## src/rtl/tpu_program_memory.sv

```systemverilog
// Program store for the TEKITO processing unit, with a run-time byte loader.
// The CPU is held stopped (CPU_RUN low) while the memory is being cleared or loaded.
module tpu_program_memory #(
    parameter int                    ADDR_WIDTH  = 6,
    parameter int                    DATA_WIDTH  = 8,
    parameter bit                    INIT_CLEAR  = 1'b1,
    parameter logic [DATA_WIDTH-1:0] CLEAR_VALUE = {DATA_WIDTH{1'b0}}
) (
    input  logic                  CLOCK,
    input  logic                  RESET,
    input  logic [ADDR_WIDTH-1:0] MEMORY_ADDR,
    output logic [DATA_WIDTH-1:0] MEMORY_DATA,
    output logic                  CPU_RUN,
    input  logic                  LOAD_START,
    input  logic                  LOAD_VALID,
    input  logic [DATA_WIDTH-1:0] LOAD_DATA,
    input  logic                  LOAD_LAST,
    output logic                  LOAD_READY,
    output logic [ADDR_WIDTH:0]   LOAD_COUNT,
    output logic                  BUSY
);
    localparam int                  DEPTH    = 2**ADDR_WIDTH;
    localparam logic [ADDR_WIDTH:0] PTR_LAST = (ADDR_WIDTH+1)'(DEPTH - 1);
    localparam logic [ADDR_WIDTH:0] PTR_ONE  = (ADDR_WIDTH+1)'(1);
    localparam logic [ADDR_WIDTH:0] PTR_ZERO = {(ADDR_WIDTH+1){1'b0}};

    typedef enum logic [1:0] {
        ST_CLEAR = 2'd0,
        ST_RUN   = 2'd1,
        ST_LOAD  = 2'd2
    } state_t;

    localparam state_t RESET_STATE = INIT_CLEAR ? ST_CLEAR : ST_RUN;

    logic [DATA_WIDTH-1:0] mem_r [DEPTH];

    state_t                state_r,  state_nxt_s;
    logic [ADDR_WIDTH:0]   ptr_r,    ptr_nxt_s;
    logic [ADDR_WIDTH:0]   count_r,  count_nxt_s;
    logic                  cpu_run_r, cpu_run_nxt_s;
    logic                  ready_r,   ready_nxt_s;
    logic                  busy_r,    busy_nxt_s;
    logic                  mem_we_s;
    logic [DATA_WIDTH-1:0] mem_wdata_s;

    // State, pointer and registered-output update; RESET wins over everything
    always_ff @(posedge CLOCK) begin
        if (RESET) begin
            state_r   <= RESET_STATE;
            ptr_r     <= PTR_ZERO;
            count_r   <= PTR_ZERO;
            cpu_run_r <= !INIT_CLEAR;
            ready_r   <= 1'b0;
            busy_r    <= INIT_CLEAR;
        end else begin
            state_r   <= state_nxt_s;
            ptr_r     <= ptr_nxt_s;
            count_r   <= count_nxt_s;
            cpu_run_r <= cpu_run_nxt_s;
            ready_r   <= ready_nxt_s;
            busy_r    <= busy_nxt_s;
        end
    end

    // Next-state, pointer and write-port decode
    always_comb begin
        state_nxt_s = state_r;
        ptr_nxt_s   = ptr_r;
        count_nxt_s = count_r;
        mem_we_s    = 1'b0;
        mem_wdata_s = CLEAR_VALUE;
        case (state_r)
            ST_CLEAR: begin
                mem_we_s = 1'b1;
                if (ptr_r == PTR_LAST) begin
                    state_nxt_s = ST_RUN;
                    ptr_nxt_s   = PTR_ZERO;
                end else begin
                    ptr_nxt_s   = ptr_r + PTR_ONE;
                end
            end
            ST_RUN: begin
                if (LOAD_START) begin
                    state_nxt_s = ST_LOAD;
                    ptr_nxt_s   = PTR_ZERO;
                end else begin
                    state_nxt_s = ST_RUN;
                end
            end
            ST_LOAD: begin
                if (LOAD_VALID && ready_r) begin
                    mem_we_s    = 1'b1;
                    mem_wdata_s = LOAD_DATA;
                    // A load ends on LAST or after the final address; ptr never wraps
                    if (LOAD_LAST || (ptr_r == PTR_LAST)) begin
                        state_nxt_s = ST_RUN;
                        ptr_nxt_s   = PTR_ZERO;
                        count_nxt_s = ptr_r + PTR_ONE;
                    end else begin
                        ptr_nxt_s   = ptr_r + PTR_ONE;
                    end
                end else begin
                    state_nxt_s = ST_LOAD;
                end
            end
            default: begin
                state_nxt_s = RESET_STATE;
                ptr_nxt_s   = PTR_ZERO;
            end
        endcase
    end

    // Output values for the state being entered, so outputs change on the same edge
    always_comb begin
        cpu_run_nxt_s = 1'b0;
        ready_nxt_s   = 1'b0;
        busy_nxt_s    = 1'b1;
        case (state_nxt_s)
            ST_RUN: begin
                cpu_run_nxt_s = 1'b1;
                busy_nxt_s    = 1'b0;
            end
            ST_LOAD: begin
                ready_nxt_s   = 1'b1;
            end
            ST_CLEAR: begin
                busy_nxt_s    = 1'b1;
            end
            default: begin
                busy_nxt_s    = 1'b1;
            end
        endcase
    end

    // Storage array: not reset, only written by CLEAR or accepted load bytes
    always_ff @(posedge CLOCK) begin
        if (mem_we_s && !RESET) begin
            mem_r[ptr_r[ADDR_WIDTH-1:0]] <= mem_wdata_s;
        end
    end

    assign MEMORY_DATA = mem_r[MEMORY_ADDR];
    assign CPU_RUN     = cpu_run_r;
    assign LOAD_READY  = ready_r;
    assign LOAD_COUNT  = count_r;
    assign BUSY        = busy_r;

endmodule
```

## config.mk

```make
export PLATFORM = asap7
export DESIGN_NAME = tpu_program_memory
export DESIGN_NICKNAME = d
export VERILOG_FILES = /design/src/rtl/tpu_program_memory.sv
export SDC_FILE = /design/constraint.sdc
export NUM_CORES = 1
export LEC_CHECK = 0
export ABC_AREA = 1
export BUFFER_PORTS_ARGS = -buffer_cell BUFx2_ASAP7_75t_R
export CORE_ASPECT_RATIO = 1.5
export CORE_MARGIN = 1
export CORE_UTILIZATION = 55
export CORNER = WC
export CTS_CLUSTER_DIAMETER = 40
export DETAILED_ROUTE_END_ITERATION = 6
export PLACE_DENSITY = 0.74
export SLEW_MARGIN = 25
export SYNTH_ARGS = -nofsm -noshare
export SYNTH_HDL_FRONTEND = slang
export SYNTH_SLANG_ARGS = --single-unit
export TNS_END_PERCENT = 1
```

## constraint.sdc

```tcl
# times in ps, capacitances in fF
create_clock -name CLOCK -period 746 [get_ports CLOCK]
set_clock_uncertainty 20 [all_clocks]
set_input_delay 149.2 -clock CLOCK [delete_from_list [all_inputs] [get_ports CLOCK]]
set_output_delay 149.2 -clock CLOCK [all_outputs]
set_load 2 [all_outputs]
```

==> out/metrics.csv, run 1 <==
metric;value;unit
status;completed;
required;577;ps
start_util;0.556;
final_util;0.575;
p_per_area;3400;nW/um^2
fp.coreArea;716;um^2
cts.path.max_buffers;3;
period_needed;733;ps
dr.pass1.iters;5;
slew_headroom;0.268;
antenna_left;0;
holdWs;14.3;ps
timing.critical_path.fanout_max;48;
synth_nets;3019;
maxCapViolations;0;
min_path_cells;2;
tightest_slew;234;ps
dr_wl_m3;4320;um
holdBufCountCts;0;
grt_usage;0.114;
grt_pass1_vias;22700;
fin_setup_tns;0;ps
rsz0062_at_grt;false;
setup_ws;12.5;ps
fillers;3550;
multi_input_area;215;um^2
cts_buffers;28;
instances_no_fill;3218;
num_io_pins;37;
finalWirelength;8000;um
drc_errors;0;
area_delta_synth_final;3.38;%
syn_area_per_cell;0.133;um^2
ff_latch_area;154;um^2
end_kind;output port;
max-vdd-ir-drop;2570;uV
clock-sinks;529;
p_leak;4.86;uW
synth_top_cell_by_area;DFFHQNx1;
num_rows;121;
ys.flop_type;DFFHQNx1;
cts-root-buf;BUFx8;
dp_hpwl;5460;um
num_vias;24600;
synth_top_area_frac;0.387;
yosys_warnings;1;
drt-initial-drc-count;384;
ys_types;25;
gp_congestion;0.580;
slew_viol_final;0;
nNetsFinal;2973;
postCtsSetupRepairBufs;0;
cts_tree;built;
htree_num_levels;1;
synthArstFlopShare;0;
cts_resized;0;
hold_class;in -> reg;
netlist_top_cells_area;DFFHQNx1, NOR2x1, AO21x2;
synth_seq_cells;529;
pre_cts_slack;32.1;ps
dr_wl_m4;547;um
syn_inst;3000;
crit_type;in -> out;
syn-cell-area;398;um^2
antenna_cells;0;
io_buffers;36;
hold_viol;0;
grt_start_max_net_pins;65;
reg2reg_depth;10;
clk_pin_slew;25;ps
dieArea;838;um^2
drive_above_1_share;0.260;
fp.dieH;35.0;um
grt_pass1_wl;12300;um
setup_violations;0;
dp.cells;3162;
clock_latency;146;ps
vias_per_cell;7.64;
finalCritPeriodShare;0.983;
seq_area_frac_synth;0.387;
m2Wirelength;2980;um
worstPathArrival;564;ps
die_w;24.0;um
cp-start-kind;primary input;
fmax;1.36;GHz
avgRoutedWirePerCell;2.48;um
grt_remaining_overflow;0;
==> placed cells by master (no fill, tap or decap), types with 57 or more instances in the layout <==
cell / netlist / layout
OAI21x1: 328 / 328
AO21x2: 448 / 448
NOR2x1: 888 / 888
AOI21x1: 66 / 66
INVx1: 141 / 137
DFFHQNx1: 529 / 529
AOI211x1: 114 / 114
NOR2x2: 57 / 57
AO21x1: 61 / 61
BUFx2: 156 / 75
==> kinds of logic after synthesis <==
kind of cell           share of synthesized area
AO/OA/AOI/OAI                              0.300
XOR/XNOR                                 0.00242
buffers and inverters                     0.0723
flip-flops                                 0.387
AND/OR/NAND/NOR                            0.238
==> registers in the layout, indices dropped and copies added (netlist names) <==
| register | cells |
|---|---|
| BUSY | 1 |
| LOAD_COUNT | 7 |
| mem_r | 512 |
| state_r | 2 |
| ptr_r | 7 |
==> synth_stat cells (9+ instances only) <==
| cell | n |
|---|---|
| AOI211x1 | 114 |
| NOR2x1 | 888 |
| AO21x1 | 61 |
| AND3x1 | 17 |
| BUFx3 | 17 |
| AO21x2 | 448 |
| NAND2x2 | 9 |
| OAI21x1 | 328 |
| NAND2x1 | 50 |
| BUFx6f | 56 |
| OR3x1 | 10 |
| INVx1 | 141 |
| BUFx2 | 156 |
| DFFHQNx1 | 529 |
| AOI21x1 | 66 |
| NOR2x2 | 57 |
| OA21x2 | 24 |
==> through the flow <==
stage | total power (uW) | instance area, um^2
after floorplan | 910 | 398
after global placement | 937 | 398
after detailed placement | 939 | 399
after CTS | 1400 | 411
after global routing | 1430 | 412
final | 1400 | 412
==> area by class of cell <==
class | count | area share
multi-input cells | 2086 | 0.523
clock buffers | 45 | 0.0277
well taps | 242 | 0.0171
clock inverters | 7 | 0.00191
repair buffers | 164 | 0.0399
flip-flops and latches | 529 | 0.375
inverters | 145 | 0.0160
==> metal layers <==
layer	share of wire	vias up	global-route usage
M2	0.37	13800	0.255
M6	0	0	0
M5	0.019	0	0.0185
M1	-	9726	-
M7	0	-	0
M3	0.54	977	0.259
M4	0.068	83	0.0130
==> worst max-delay path, cell delays in order <==
cell and delay [ps]:
BUFx8 31, BUFx6f 60, AOI211x1 85, NOR2x1 32, OAI21x1 24, AOI21x1 39
OAI21x1 26, NAND2x1 29, BUFx2 37
==> final timing paths <==
kind,startpoint,slack [ps],endpoint
min,RESET,14,ptr_r[4]
max,MEMORY_ADDR[0],13,MEMORY_DATA[3]
max reg2reg,state_r[0],120,mem_r[8][7]
min reg2reg,LOAD_COUNT[5],58,LOAD_COUNT[5]
==> report_power, final <==
| part | switching [uW] | internal [uW] | total [uW] |
|---|---|---|---|
| Combinational | 101 | 80.7 | 184 |
| Clock | 227 | 254 | 481 |
| Sequential | 22.3 | 708 | 732 |
| Total | 350 | 1040 | 1400 |
Power figures use the tool's default switching activity.
==> run 2: changes to the inputs <==
- ABC_AREA: 1 -> unset
==> out/metrics.csv, run 2 <==
metric;value;unit
status;finished, violations left;
violations;negative setup slack;
fp.dieH;33.4;um
area_delta_synth_final;4.90;%
intPower;986;uW
critPathMaxStageDelay;80;ps
p_comb_frac;0.090;
finalCritPeriodShare;1.00;
setup_violations;2;
critPathMostFrequentCell;BUFx6f;
grt_start_max_net_pins;41;
period_needed;746;ps
yosys_warnings;1;
syn_inst;2830;
htree_num_levels;1;
slew_headroom;0.265;
cp-start-kind;primary input;
synth_nets;2849;
crit_type;in -> out;
dp_hpwl;5450;um
slew_viol_final;0;
synth_top_area_frac;0.427;
ys_types;40;
rsz0062_at_grt;true;
hold_viol;0;
cts_tree;built;
finalWirelength;7970;um
path_delay_family;compound AO/OA/AOI/OAI gates;
pre_cts_slack;-29.9;ps
avgRoutedWirePerCell;2.62;um
dieArea;765;um^2
dp.cells;2983;
final_util;0.585;
hold_class;in -> reg;
start_util;0.558;
fillers;3199;
syn_area_per_cell;0.128;um^2
io_buffers;36;
num_io_pins;37;
grt_remaining_overflow;0;
cts-root-buf;BUFx8;
crit_chain;BUFx6f > BUFx6f > NOR2x2 > BUFx6f > BUFx12f > OA211x2 > OR5x1 > AO33x2 > AO31x2 > BUFx6f;
required;577;ps
ys.flop_type;DFFHQNx1;
nNetsFinal;2815;
fin_setup_tns;-0.326;ps
instances_no_fill;3045;
final_cell_mix;DFFHQNx1, AO21x1, NOR2x1;
grt_usage;0.122;
tightest_slew;235;ps
end_kind;output port;
clk_pin_slew;27;ps
fp.coreArea;647;um^2
synth_seq_cells;529;
crit_buf_inv;5;
power_frac_seq;0.543;
final_common_cell;DFFHQNx1;
clock_latency;142;ps
drt-initial-drc-count;660;
cts_buffers;27;
drc_errors;0;
netSwitchingPower;293;uW
yosysMostFrequentCell;DFFHQNx1;
synth_top_cell_by_area;DFFHQNx1;
synth_top_cells_by_count;DFFHQNx1, AO21x1, NOR2x1;
largest_register_ff_count;512;
maxCapViolations;0;
p_sw_frac;0.228;
netlist_top_cells_area;DFFHQNx1, AO21x1, NOR2x1;
p_per_area;3390;nW/um^2
vias_per_cell;7.94;
grt_pass1_wl;12000;um
clkPwrFrac;0.367;
num_vias;24200;
cts.path.max_buffers;3;
dr.pass1.iters;4;
power;1280;uW
grt_pass1_vias;21700;
num_rows;115;
antenna_left;0;
worstPathArrival;577;ps
antenna_cells;0;
slowest_stage;OR5x1;
timing.critical_path.fanout_max;10;
syn-cell-area;361;um^2
synthArstFlopShare;0;
max-vdd-ir-drop;1980;uV
seq_area_frac_synth;0.427;
drive_above_1_share;0.214;
clock-sinks;529;
p_leak;4.79;uW
fmax;1.34;GHz
gp_congestion;0.581;
setup_ws;-0.242;ps
die_w;22.9;um
==> run 2: metal layers <==
metal  wire [um]  vias up  GRT usage
M7             0        -          0
M4           682       87     0.0127
M3          4410     1301      0.288
M2          2750    13400      0.265
M5           130        0     0.0176
M6             0        0          0
M1             -     9354          -
==> run 2: power by group through the flow <==
| stage | sequential [uW] | combinational, uW | clock (uW) |
|---|---|---|---|
| global route | 697 | 119 | 490 |
| global placement | 720 | 108 | 0 |
| CTS | 697 | 110 | 472 |
| detailed placement | 720 | 108 | 0 |
| floorplan | 718 | 88.7 | 0 |
| finish | 697 | 115 | 472 |
==> run 2: worst register-to-register path, stage by stage, from the launching register on <==
cell,delay [ps]
DFFHQNx1,114
INVx2,48
AND3x1,102
AND2x2,137
BUFx3,108
AO21x1,45
==> run 2: final timing paths <==
kind / start / to / slack, ps / cells past startpoint
hold reg to reg: mem_r[36][1] / mem_r[36][1] / 63 / 1
setup reg to reg: state_r[1] / mem_r[17][0] / 142 / 5
hold / removal: RESET / LOAD_COUNT[3] / 35 / 2
setup / recovery: MEMORY_ADDR[1] / MEMORY_DATA[2] / -0.2 / 10
==> run 2: cell families (layout without fill, tap and decap cells) <==
group                  count (synthesis)  after routing  share of synthesized area
AO/OA/AOI/OAI                        804            804                      0.222
AND/OR/NAND/NOR                     1050           1050                      0.268
buffers and inverters                445            430                     0.0815
XOR/XNOR                               2              2                   0.000889
flip-flops                           529            529                      0.427
==> run 2: through the flow <==
step	cell area, um^2	hold WS, ps
after floorplan	361	55.5
after global placement	363	60.2
after detailed placement	363	60.4
after CTS	375	27.5
after global routing	379	28.2
final	379	35.4
==> run 2: layout make-up <==
type	count	area [um^2]	share of cell area
well taps	230	6.71	0.0177
clock buffers	40	10.8	0.0284
multi-input cells	1856	178	0.469
repair buffers	166	18.3	0.0483
clock inverters	8	1.01	0.00266
inverters	216	9.83	0.0260
flip-flops and latches	529	154	0.408
==> run 2: what timing repair did <==
item,in CTS,in global routing
pin swaps,1,14
hold endpoints to repair,0,0
setup buffers,0,11
gates resized for setup,14,39
cloned,2,2
hold buffers,0,0
endpoints found under the setup margin,8,8
==> run 3: changes to the inputs <==
- PLACE_DENSITY: 0.74 -> unset
- PLACE_DENSITY_LB_ADDON: unset -> 0.25
==> out/metrics.csv, run 3 (synthesis results as in run 2) <==
metric;value;unit
status;completed;
num_vias;24300;
grt_pass1_wl;12100;um
power_frac_seq;0.531;
pre_cts_slack;-26.6;ps
grt_start_max_net_pins;37;
grt_usage;0.123;
period_needed;746;ps
fp.dieH;33.4;um
instances_no_fill;3050;
p_per_area;3450;nW/um^2
hold_viol;0;
dp.cells;2991;
num_io_pins;37;
design_area;380;um^2
num_rows;115;
crit_chain;BUFx12f > BUFx12f > BUFx3 > BUFx6f > NAND2x1 > OA211x2 > OR5x1 > AO33x2 > AO21x1 > BUFx3;
crit_buf_inv;5;
setup_ws;0.238;ps
path_delay_family;compound AO/OA/AOI/OAI gates;
largest_register_ff_count;512;
avgRoutedWirePerCell;2.64;um
crit_type;in -> out;
drive_above_1_share;0.215;
hold_class;in -> reg;
htree_num_levels;1;
cp-start-kind;primary input;
grt_remaining_overflow;0;
nNetsFinal;2820;
p_sw_frac;0.220;
fp.coreArea;647;um^2
clock-sinks;529;
p_comb_frac;0.088;
dieArea;765;um^2
grt_pass1_vias;21700;
holdBufCountCts;0;
timing.critical_path.fanout_max;11;
tightest_slew;236;ps
die_w;22.9;um
dp_hpwl;5570;um
max-vdd-ir-drop;2100;uV
intPower;1020;uW
netSwitchingPower;289;uW
drt-initial-drc-count;584;
slew_headroom;0.261;
final_common_cell;DFFHQNx1;
drc_errors;0;
finalCritPeriodShare;1.00;
cts_tree;built;
cts.path.max_buffers;3;
ff_latch_area;154;um^2
vias_per_cell;7.96;
finalWirelength;8070;um
multi_input_area;177;um^2
critPathMaxStageDelay;81;ps
slew_viol_final;0;
antenna_left;0;
clock_latency;144;ps
gp_congestion;0.608;
fmax;1.34;GHz
final_cell_mix;DFFHQNx1, AO21x1, NOR2x1;
cts-root-buf;BUFx8;
slowest_stage;OR5x1;
start_util;0.558;
clk_pin_slew;26;ps
maxCapViolations;0;
clkPwrFrac;0.381;
antenna_cells;0;
p_leak;4.85;uW
io_buffers;36;
cts_buffers;27;
placed_cell_area;363;um^2
dr.pass1.iters;4;
required;577;ps
end_kind;output port;
setup_violations;0;
area_delta_synth_final;5.32;%
worstPathArrival;577;ps
fillers;3292;
run 3: layout make-up:
class | instances | area share
repair buffers | 170 | 0.0503
clock buffers | 44 | 0.0323
multi-input cells | 1856 | 0.467
inverters | 216 | 0.0259
clock inverters | 4 | 0.000844
flip-flops and latches | 529 | 0.406
repair inverters | 1 | 0.000230
well taps | 230 | 0.0176
run 3: power by group through the flow:
stage	clock, uW	combinational [uW]	sequential (uW)
detailed placement	0	108	720
floorplan	0	88.7	718
global route	520	119	697
finish	501	115	697
global placement	0	108	720
CTS	502	112	697
run 3: routing by layer:
metal | track usage | wire length [um]
M2 | 0.268 | 2850
M3 | 0.288 | 4410
M4 | 0.0183 | 672
M5 | 0.0164 | 128
M6 | 0 | 0
M7 | 0 | 0
run 3: final timing paths:
kind,slack (ps),startpoint,cells past startpoint,end
worst max-delay path,0.2,MEMORY_ADDR[0],10,MEMORY_DATA[0]
worst min-delay path,33,RESET,2,LOAD_COUNT[3]
worst max register to register,145,state_r[1],5,mem_r[19][3]
worst min register to register,59,mem_r[36][1],1,mem_r[36][1]
run 3: through the flow:
step | hold slack, ps | util | TNS [ps] | power, uW
detailed placement | 60.0 | 0.562 | -165 | 828
CTS | 29.5 | 0.584 | -12.3 | 1310
finish | 32.6 | 0.587 | 0 | 1310
global route | 27.1 | 0.587 | -0.00144 | 1340
floorplan | 55.5 | - | 0 | 806
global placement | 58.9 | 0.561 | -168 | 827
run 3: repair_timing:
action / in CTS / in global routing
endpoints found under the setup margin: 8 / 8
cloned: 1 / 0
pin swaps: 7 / 16
setup buffers: 3 / 10
resized for setup: 31 / 29
